<file path="config.mk">
export PLATFORM = asap7
export DESIGN_NAME = audio_i2s_tx
export DESIGN_NICKNAME = d
export VERILOG_FILES = /design/src/rtl/audio_i2s_tx.sv
export SDC_FILE = /design/constraint.sdc
export NUM_CORES = 1
export LEC_CHECK = 0
export BUFFER_PORTS_ARGS = -buffer_cell BUFx2_ASAP7_75t_R
export CORE_ASPECT_RATIO = 0.8
export CORE_MARGIN = 2
export CORE_UTILIZATION = 55
export CORNER = BC
export DETAILED_ROUTE_END_ITERATION = 8
export PLACE_DENSITY_LB_ADDON = 0.2
export SLEW_MARGIN = 20
export SYNTH_ARGS = -nofsm -noshare
export SYNTH_HDL_FRONTEND = slang
export SYNTH_SLANG_ARGS = --single-unit
</file>
<file path="constraint.sdc">
# times in ps, capacitances in fF
create_clock -name clk -period 370 [get_ports clk]
set_input_delay 18.5 -clock clk [delete_from_list [all_inputs] [get_ports clk]]
set_output_delay 18.5 -clock clk [all_outputs]
set_load 2 [all_outputs]
</file>
<file path="src/rtl/audio_i2s_tx.sv">
// I2S transmitter: stereo-pair FIFO, BCLK/LRCLK generation, 64-bclk framing with 16-bit data slots.
// Define AUDIO_I2S_LJ_EN for left-justified framing; the default build is Philips I2S.
module audio_i2s_tx #(
    parameter int unsigned BCLK_DIV = 4,
    parameter int unsigned FIFO_AW  = 2
) (
    input  logic               clk,
    input  logic               reset_n,
    input  logic [15:0]        sample_l,
    input  logic [15:0]        sample_r,
    input  logic               sample_valid,
    input  logic               clr_flags,
    output logic [FIFO_AW:0]   fifo_level,
    output logic               overflow,
    output logic               underrun,
    output logic               i2s_bclk,
    output logic               i2s_lrclk,
    output logic               i2s_sdata
);

    localparam int unsigned DW    = (BCLK_DIV > 1) ? $clog2(BCLK_DIV) : 1;
    localparam int unsigned DEPTH = 1 << FIFO_AW;
`ifdef AUDIO_I2S_LJ_EN
    localparam logic LRCLK_RST = 1'b1;
`else
    localparam logic LRCLK_RST = 1'b0;
`endif

    logic [DW-1:0]      div_cnt_q, div_cnt_d;
    logic               bclk_q, bclk_d;
    logic [5:0]         bit_cnt_q, bit_cnt_d;
    logic               lrclk_q, lrclk_d;
    logic               sdata_q, sdata_d;
    logic [31:0]        held_q, held_d;
    logic [FIFO_AW-1:0] wr_ptr_q, wr_ptr_d;
    logic [FIFO_AW-1:0] rd_ptr_q, rd_ptr_d;
    logic [FIFO_AW:0]   level_q, level_d;
    logic               ovf_q, ovf_d;
    logic               und_q, und_d;
    logic [31:0]        mem_q [DEPTH];

    logic        div_wrap, shift_tick, frame_tick;
    logic        fifo_empty, fifo_full, pop, push;
    logic [15:0] slot_word;
    logic [4:0]  slot_pos;
    logic [4:0]  bit_idx;
    logic        next_bit;

    always_comb begin
        div_wrap   = (div_cnt_q == DW'(BCLK_DIV - 1));
        shift_tick = div_wrap & bclk_q;
        frame_tick = shift_tick & (bit_cnt_q == 6'd63);
        fifo_empty = (level_q == '0);
        fifo_full  = (level_q == (FIFO_AW + 1)'(DEPTH));
        // A frame-start pop frees a slot for a push landing on the same clock.
        pop        = frame_tick & ~fifo_empty;
        push       = sample_valid & (~fifo_full | pop);

        div_cnt_d  = div_wrap ? '0 : div_cnt_q + DW'(1);
        bclk_d     = div_wrap ? ~bclk_q : bclk_q;
        bit_cnt_d  = shift_tick ? bit_cnt_q + 6'd1 : bit_cnt_q;
        held_d     = pop ? mem_q[rd_ptr_q] : held_q;
        rd_ptr_d   = rd_ptr_q + FIFO_AW'(pop);
        wr_ptr_d   = wr_ptr_q + FIFO_AW'(push);
        level_d    = level_q + (FIFO_AW + 1)'(push) - (FIFO_AW + 1)'(pop);
        ovf_d      = (ovf_q & ~clr_flags) | (sample_valid & ~push);
        und_d      = (und_q & ~clr_flags) | (frame_tick & fifo_empty);

        slot_word  = bit_cnt_d[5] ? held_d[15:0] : held_d[31:16];
        slot_pos   = bit_cnt_d[4:0];
`ifdef AUDIO_I2S_LJ_EN
        bit_idx    = 5'd15 - slot_pos;
        next_bit   = ~slot_pos[4] & slot_word[bit_idx[3:0]];
        lrclk_d    = shift_tick ? ~bit_cnt_d[5] : lrclk_q;
`else
        bit_idx    = 5'd16 - slot_pos;
        next_bit   = (slot_pos >= 5'd1) && (slot_pos <= 5'd16) && slot_word[bit_idx[3:0]];
        lrclk_d    = shift_tick ? bit_cnt_d[5] : lrclk_q;
`endif
        sdata_d    = shift_tick ? next_bit : sdata_q;
    end

    always_ff @(posedge clk or negedge reset_n) begin
        if (!reset_n) begin
            div_cnt_q <= '0;
            bclk_q    <= 1'b0;
            bit_cnt_q <= '0;
            lrclk_q   <= LRCLK_RST;
            sdata_q   <= 1'b0;
            held_q    <= '0;
            wr_ptr_q  <= '0;
            rd_ptr_q  <= '0;
            level_q   <= '0;
            ovf_q     <= 1'b0;
            und_q     <= 1'b0;
        end else begin
            div_cnt_q <= div_cnt_d;
            bclk_q    <= bclk_d;
            bit_cnt_q <= bit_cnt_d;
            lrclk_q   <= lrclk_d;
            sdata_q   <= sdata_d;
            held_q    <= held_d;
            wr_ptr_q  <= wr_ptr_d;
            rd_ptr_q  <= rd_ptr_d;
            level_q   <= level_d;
            ovf_q     <= ovf_d;
            und_q     <= und_d;
        end
    end

    always_ff @(posedge clk) begin
        if (push) begin
            mem_q[wr_ptr_q] <= {sample_l, sample_r};
        end
    end

    assign fifo_level = level_q;
    assign overflow   = ovf_q;
    assign underrun   = und_q;
    assign i2s_bclk   = bclk_q;
    assign i2s_lrclk  = lrclk_q;
    assign i2s_sdata  = sdata_q;

endmodule

</file>
==> out/summary.md, run 1 <==
Dividing the detail-routed wire length by the instance count gives 1.87 um. Entering global routing, the biggest net connects 52 pins. The worst reg2reg path depth is 9, and the data arrival time of the critical path is 402 ps. Clock tree synthesis selected as its root buffer the cell BUFx4_ASAP7_75t_R. For the total number of vias, the log shows 8,398.

The warning count from the yosys run was 1. In the synthesized netlist, the number of instances is 907. The logs give 0.456 for the tightest slew margin relative to the limit and 7,574 for the via count of the first global-routing pass.

The run gives 1,099 as the total of fill cells in the finished design. The flow ran to the end, and the final reports show no timing, DRC or antenna violations. The actual transition at the worst max-transition pin works out to 174 ps. The total cell area at the placement stage is 126 sq um. The post-layout instance count excluding filler cells is 1,231, and the count of nets after finishing is 1,159. From synthesis to final layout, the design area changed by 19.6%.

In this run the power density over the cells is 22,100 nW/um^2. The setup-violating endpoint count in the final report was 0. The flip-flop and latch count after synthesis was 180. The fraction of layout cells with a size suffix above 1 works out to 0.337. The overall die width came out at 20.5 um.

The internal portion of the total power is 2180 uW. Leading cell type in the layout, fill and taps excluded: BUFx2_ASAP7_75t_R. For the worst-skew pair, the clock arrives at the later sink with an insertion delay of 65 ps. Final hold violation count: 0.

The library cells used most frequently in the layout, excluding fill and tap cells, are BUFx2_ASAP7_75t_R, AO21x1_ASAP7_75t_R, NOR2x1_ASAP7_75t_R. The I/O pin count was 44; the overall global routing resource usage was 0.0787. The part of the power in combinational logic was 0.343; the DRC marker count from the first detailed-route iteration was 218. The required time of the critical path was 428 ps; the number of cells after detailed placement was 1,060. The fraction of M4 tracks used by global routing is 0.0218, and the first-pass GRT wire length is 3710 um.

For the worst supply voltage drop on vdd, the log shows 10.8 mV. For the total congestion overflow, the log shows 0. The tools report the total clock buffers created by CTS as 17. In this run the most used layer during global routing was M2. The minimum clock period after layout works out to 344 ps. The startpoint type of the worst setup path is a flop. The vertical extent of the die was 17.2 um; the deepest clock path buffer count was 2.

After detailed routing, the number of vias per cell comes to 6.82. The total number of placement rows came out at 48. For the fraction of M2 tracks used by global routing, the log shows 0.192.

The die covers 354 sq um. The number of different library cells used by synthesis comes to 29. The total count of max-transition violations in the final report came out at 0.

The tools report the power share of the clock group as 0.218. For the final database, setup skew stands at 5.15 ps. The wire-length estimate of the detail-placed layout is 1490 um. For the effective utilization at floorplan, the log shows 0.563.

Averaged over all synthesized cells, the footprint is 0.133 sq um. The largest fanout on the critical path is 19. The count of max-cap constraint violations was 0; the first-pass iteration count of the detailed router was 4. Summed over all failing endpoints, the final setup total negative slack is 0 ps. Maximum operating frequency: 2910 MHz. The sequential share of power is 0.439.

The remaining number of nets flagged by the antenna check after routing was 0. The tightest min-delay check is of the primary input to async pin type. The final worst-path cycle share was 0.930; the wire length after detailed routing was 2300 um.

Clock-pin slew was measured on the worst setup and hold paths at 15 ps. Path type of the worst setup path: flop to flop. During placement, the flow inserted port buffers numbering 43. The DRC violation count after routing is 0, and the leakage power total is 0.0834 uW. The run gives 0.153 as the M3 global-route usage. The cell area after layout was 144 sq um. In this run the power spent charging and discharging nets is 997 uW. For the part of the Yosys area used for sequential elements, the log shows 0.474. The deepest level of the CTS H-tree is 4, and the diode insertion count for antenna repair is 0. The proportion of total power due to net switching is 0.314, and the final weighted congestion in routability-driven placement is 0.584. The number of setup buffers added after CTS is 0. The kind of end point of the critical path was a flop.

In this run the standard cell core region covers 213 sq um. Setup repair after global routing left no endpoint under its margin. TritonCTS built the clock tree. Counting every sink on the clock net gives 180. Summing every instance area after synthesis gives 120 sq um.
[worst max-delay path, cell delays in order, from the launching register on]
cell and delay, ps:
DFFASRHQNx1_ASAP7_75t_R 59, OR5x1_ASAP7_75t_R 49, OR4x1_ASAP7_75t_R 63, BUFx6f_ASAP7_75t_R 34, OR3x1_ASAP7_75t_R 26, AND4x1_ASAP7_75t_R 15
OR3x1_ASAP7_75t_R 20, OR4x1_ASAP7_75t_R 25, AO22x1_ASAP7_75t_R 19, AO32x1_ASAP7_75t_R 22
[Yosys cell counts]
master	n	area (sq um)
OR2x2_ASAP7_75t_R	4	0.350
XNOR2x2_ASAP7_75t_R	10	1.60
AND2x2_ASAP7_75t_R	24	2.10
INVx1_ASAP7_75t_R	98	4.29
NAND2x1_ASAP7_75t_R	68	5.95
OA211x2_ASAP7_75t_R	64	7.46
OAI22x1_ASAP7_75t_R	1	0.146
BUFx3_ASAP7_75t_R	2	0.175
AOI21x1_ASAP7_75t_R	4	0.467
XOR2x2_ASAP7_75t_R	6	0.962
NOR2x1_ASAP7_75t_R	129	11.3
AND3x1_ASAP7_75t_R	18	1.57
AO22x1_ASAP7_75t_R	7	0.919
TIEHIx1_ASAP7_75t_R	1	0.0437
FAx1_ASAP7_75t_R	1	0.204
DFFASRHQNx1_ASAP7_75t_R	52	19.7
OR5x1_ASAP7_75t_R	2	0.233
NOR3x1_ASAP7_75t_R	1	0.160
AO32x1_ASAP7_75t_R	2	0.233
DFFHQNx1_ASAP7_75t_R	128	37.3
AO21x1_ASAP7_75t_R	137	12.0
BUFx2_ASAP7_75t_R	58	4.23
BUFx6f_ASAP7_75t_R	2	0.292
OAI21x1_ASAP7_75t_R	3	0.350
OR3x1_ASAP7_75t_R	36	3.15
AND4x1_ASAP7_75t_R	7	0.714
NAND3x1_ASAP7_75t_R	1	0.160
OR4x1_ASAP7_75t_R	7	0.714
OA21x2_ASAP7_75t_R	34	3.47
[sequential cells by signal, indices dropped and copies added, names as in the netlist]
| register | count |
|---|---|
| mem_q | 128 |
| held_q | 32 |
| bit_cnt_q | 6 |
| fifo_level | 3 |
| div_cnt_q | 2 |
| rd_ptr_q | 2 |
| wr_ptr_q | 2 |
| i2s_bclk | 1 |
| i2s_lrclk | 1 |
| i2s_sdata | 1 |
| overflow | 1 |
| underrun | 1 |
[power groups by stage]
stage	clock [uW]	sequential, uW	combinational [uW]
finish	693	1390	1090
global route	718	1410	1140
CTS	697	1390	1080
detailed placement	0	1410	966
global placement	0	1410	959
floorplan	0	1400	882
[what timing repair did]
action / CTS / global route
hold endpoints to repair: 185 / 1
resized for setup: 0 / 0
hold buffers: 138 / 1
[path summary, 6_finish.rpt]
kind | start | end | slack [ps]
setup / recovery | div_cnt_q[0]$_DFF_PN0_ | i2s_sdata$_DFFE_PN0P_ | 26
hold / removal | reset_n | fifo_level[2]$_DFF_PN0_ | 5
setup reg to reg | div_cnt_q[0]$_DFF_PN0_ | i2s_sdata$_DFFE_PN0P_ | 26
hold reg to reg | held_q[30]$_DFF_PN0_ | held_q[30]$_DFF_PN0_ | 38
max in group asynchronous | reset_n | fifo_level[1]$_DFF_PN0_ | 304
min in group clk | sample_l[3] | mem_q[2][19]$_DFFE_PP_ | 5
[logic make-up after synthesis]
group,after synthesis,synth area share
XOR/XNOR,16,0.0213
flip-flops,180,0.474
buffers and inverters,160,0.0747
adder cells (fa/ha/maj),1,0.00170
other,1,0.000364
AND/OR/NAND/NOR,297,0.219
AO/OA/AOI/OAI,252,0.208
[routing by layer]
| layer | wire (um) | vias to the layer above |
|---|---|---|
| M1 | - | 3365 |
| M2 | 977 | 4571 |
| M3 | 1090 | 430 |
| M4 | 196 | 32 |
| M5 | 43 | 0 |
| M6 | 0 | 0 |
| M7 | 0 | - |
[metrics by stage]
| step | utilization | power (uW) | hold slack, ps | worst slack [ps] |
|---|---|---|---|---|
| 3_3_place_gp | 0.592 | 2370 | 27.2 | 35.9 |
| 2_1_floorplan | - | 2280 | 1.60 | 72.1 |
| 4_1_cts | 0.673 | 3170 | 0.451 | 27.7 |
| 5_1_grt | 0.674 | 3260 | 1.80 | 15.8 |
| 6_report | 0.674 | 3170 | 4.78 | 25.9 |
| 3_5_place_dp | 0.592 | 2380 | 27.4 | 30.7 |
[final cells by class]
| type | instances | area (sq um) | area share |
|---|---|---|---|
| Multi-Input combinational cell | 566 | 54.2 | 0.377 |
| Timing Repair Buffer | 207 | 15.9 | 0.110 |
| Clock inverter | 12 | 3.03 | 0.0211 |
| Tie cell | 52 | 2.27 | 0.0158 |
| Inverter | 98 | 4.29 | 0.0298 |
| Tap cell | 96 | 2.80 | 0.0195 |
| Clock buffer | 20 | 4.32 | 0.0300 |
| Sequential cell | 180 | 57.0 | 0.397 |
No activity file was read; power rests on OpenSTA's default activity.
==> inputs of run 2 (changes only) <==
--- a/config.mk
+++ b/config.mk
@@ -8,7 +8,7 @@
 export BUFFER_PORTS_ARGS = -buffer_cell BUFx2_ASAP7_75t_R
 export CORE_ASPECT_RATIO = 0.8
 export CORE_MARGIN = 2
-export CORE_UTILIZATION = 55
+export CORE_UTILIZATION = 30
 export CORNER = BC
 export DETAILED_ROUTE_END_ITERATION = 8
 export PLACE_DENSITY_LB_ADDON = 0.2
==> run 2 against run 1 <==
Critical path depth decreased by 1. First-iteration DRC count decreased by 13%. Hold slack about the same. Non-clock buffer count decreased by 6. Power increased by 5.6%. Clock skew increased by 1.2 ps. Sequential power about the same.
==> out/summary.md, run 2 (synthesis gave the netlist of run 1 again) <==
The minimum clock period after layout was 366 ps (+22.3 ps). The library cell used most frequently in the layout, excluding fill and tap cells, is BUFx2_ASAP7_75t_R. The I/O pin count is 44 (unchanged), and the overall die width is 26.4 um (+29%). The count of cells resized by post-cts repair was 0 (unchanged); the final hold violation count was 0 (unchanged). The required time of the critical path came out at 423 ps (-5 ps). The data arrival time of the critical path was 419 ps (+17 ps).

The logs give 128 sq um (+0.97%) for the total cell area at the placement stage and 17 (unchanged) for the total clock buffers created by CTS. The tools report the total number of vias as 8,031 (-4.4%). The cell seen most often among critical-path stages is OA211x2_ASAP7_75t_R.

The tools report the first-pass iteration count of the detailed router as 4 (unchanged). In the final layout, the registers with the most flip-flops are mem_q x128, held_q x32, bit_cnt_q x6. Number of clock sinks seen by CTS: 180 (unchanged). The run gives 2500 um (+8.5%) as the wire length after detailed routing.

The largest fanout on the critical path works out to 98 (+79). Setup repair after global routing left no endpoint under its margin. The buffer count from post-CTS setup fixing was 0 (unchanged). The run finished with clean final reports. The worst supply voltage drop on vdd is 5.35 mV (-50%). The total congestion overflow is 0 (unchanged). Compared with the post-synthesis result, the final layout area differs by 21.5%. The vertical extent of the die came out at 21.9 um (+27%).

The tightest slew margin relative to the limit was 0.172 (-0.284). The flip-flop count of the largest register, all copies and words added works out to 128 (unchanged). The remaining number of nets flagged by the antenna check after routing was 0 (unchanged). Leaving out fill and tap cells, the most frequent cells in the layout are BUFx2_ASAP7_75t_R, AO21x1_ASAP7_75t_R, NOR2x1_ASAP7_75t_R.

The tools report the kind of end point of the critical path as a flop. The DRC violation count after routing is 0 (unchanged), and the stage delay of the slowest cell on the critical path is 63 ps (about the same). The cell sitting at the root of the clock tree is a BUFx8_ASAP7_75t_R. The final worst-path cycle share was 0.990 (+0.0603). The largest register by flop count is mem_q.

The startpoint identified for the worst register-to-register timing path is rd_ptr_q[1]$_DFF_PN0_. The signal on the critical path passes through BUFx24 -> OA211x2 -> OR3x1 -> OA211x2 -> OA21x2 -> OR4x1 -> OA211x2 -> AO32x1. The CTS clock-pin slew for the worst setup and hold paths is 12 ps (-3 ps). The fraction of layout cells with a size suffix above 1 works out to 0.333 (-0.00411). Number of input and output port buffers inserted: 43 (unchanged). By startpoint and endpoint, the worst setup path is classified as flop to flop.

The diode insertion count for antenna repair was 0 (unchanged). For the maximum operating frequency, the log shows 2730 MHz (-6.1%). The logs give 4 (unchanged) for the deepest level of the CTS H-tree and 0 (unchanged) for the setup-violating endpoint count in the final report. The total die area was 578 sq um (+63%); the post-cts hold buffer count was 134 (-2.9%). TritonCTS built the clock tree. The tools report the final weighted congestion in routability-driven placement as 0.546 (-6.5%). For the leakage power total, the log shows 0.0861 uW (+3.2%).

The actual transition at the worst max-transition pin is 265 ps (+90.9 ps), and the count of max-cap constraint violations is 0 (unchanged). Pin count of the biggest net entering global routing: 99 (+90%). The tools report the launching element of the worst setup path as rd_ptr_q[1]$_DFF_PN0_.

The cell area after layout is 146 sq um (+1.6%), and the via count of the first global-routing pass is 7,459 (-1.5%). The detailed placement HPWL was 1620 um (+8.7%); the clock latency of the later-clocked register in the worst-skew pair was 62 ps (-3 ps). The detailed-route wire length per cell is 1.98 um (+6.2%), and the first-pass GRT wire length is 3920 um (+5.7%). The effective utilization at floorplan was 0.307 (-0.256). Count of nets after finishing: 1,153 (-0.52%). The clock skew is 6.35 ps (+1.20 ps), and the power per cell area is 22,900 nW/um^2 (+4.0%).

The tools report the worst hold slack as 4.83 ps (+0.0475 ps). The path class of the lowest-slack min-delay path was primary input to async pin. The overall global routing resource usage is 0.0532 (-0.0255), and the total number of placement rows is 65 (+35%). The total count of max-transition violations in the final report was 0 (unchanged); the number of vias per cell was 6.38 (-6.4%). The worst setup path is launched from a flop. DRC marker count from the first detailed-route iteration: 190 (-13%). For this design, the slowest cell found on the critical path is OA211x2_ASAP7_75t_R. Setup TNS after final layout: 0 ps (unchanged). The run gives 391 sq um (+83%) as the area inside the core boundary. The deepest clock path buffer count is 2 (unchanged).
-- run 2: area by class of cell --
class                   instances  area [sq um]
clock buffers                  20          6.42
clock inverters                11          2.23
fillers                      1975           245
inverters                      98          4.29
multi-input cells             566          54.2
flip-flops and latches        180          57.0
well taps                     130          3.79
tie cells                      52          2.27
repair buffers                201          15.8
-- run 2: path summary, 6_finish.rpt --
check | slack [ps] | cells past startpoint | to
hold / removal | 5 | 2 | fifo_level[2]$_DFF_PN0_
hold reg to reg | 37 | 1 | held_q[15]$_DFF_PN0_
setup reg to reg | 4 | 8 | i2s_sdata$_DFFE_PN0P_
min in group clk | 6 | 4 | wr_ptr_q[1]$_DFF_PN0_
max in group asynchronous | 325 | 2 | held_q[0]$_DFF_PN0_
setup / recovery | 4 | 8 | i2s_sdata$_DFFE_PN0P_
-- run 2: where the power goes --
part,total (uW),switching (uW),internal [uW]
Clock,879,350,528
Combinational,1080,444,637
Sequential,1390,213,1180
-- run 2: critical path, delay by kind of cell (launching register included) --
kind                   cells  cell delay (ps)
AND/OR/NAND/NOR            2               49
flip-flops                 1               48
buffers and inverters      1               26
AO/OA/AOI/OAI              5              154
-- run 2: per-stage QoR --
| stage | util | power (uW) | std cells | setup WS, ps |
|---|---|---|---|---|
| floorplan | - | 2280 | 958 | 72.1 |
| global placement | 0.326 | 2390 | 1092 | 55.8 |
| detailed placement | 0.326 | 2390 | 1092 | 52.5 |
| CTS | 0.373 | 3370 | 1257 | 43.8 |
| global route | 0.373 | 3460 | 1258 | 29.2 |
| finish | 0.373 | 3350 | 1258 | 3.59 |
-- run 2: metal layers --
| metal | track usage | wire length [um] | vias up |
|---|---|---|---|
| M3 | 0.100 | 1150 | 180 |
| M4 | 0.0155 | 102 | 50 |
| M1 | - | - | 3352 |
| M7 | 0 | 0 | - |
| M5 | 0.0125 | 49 | 0 |
| M6 | 0 | 0 | 0 |
| M2 | 0.131 | 1200 | 4449 |
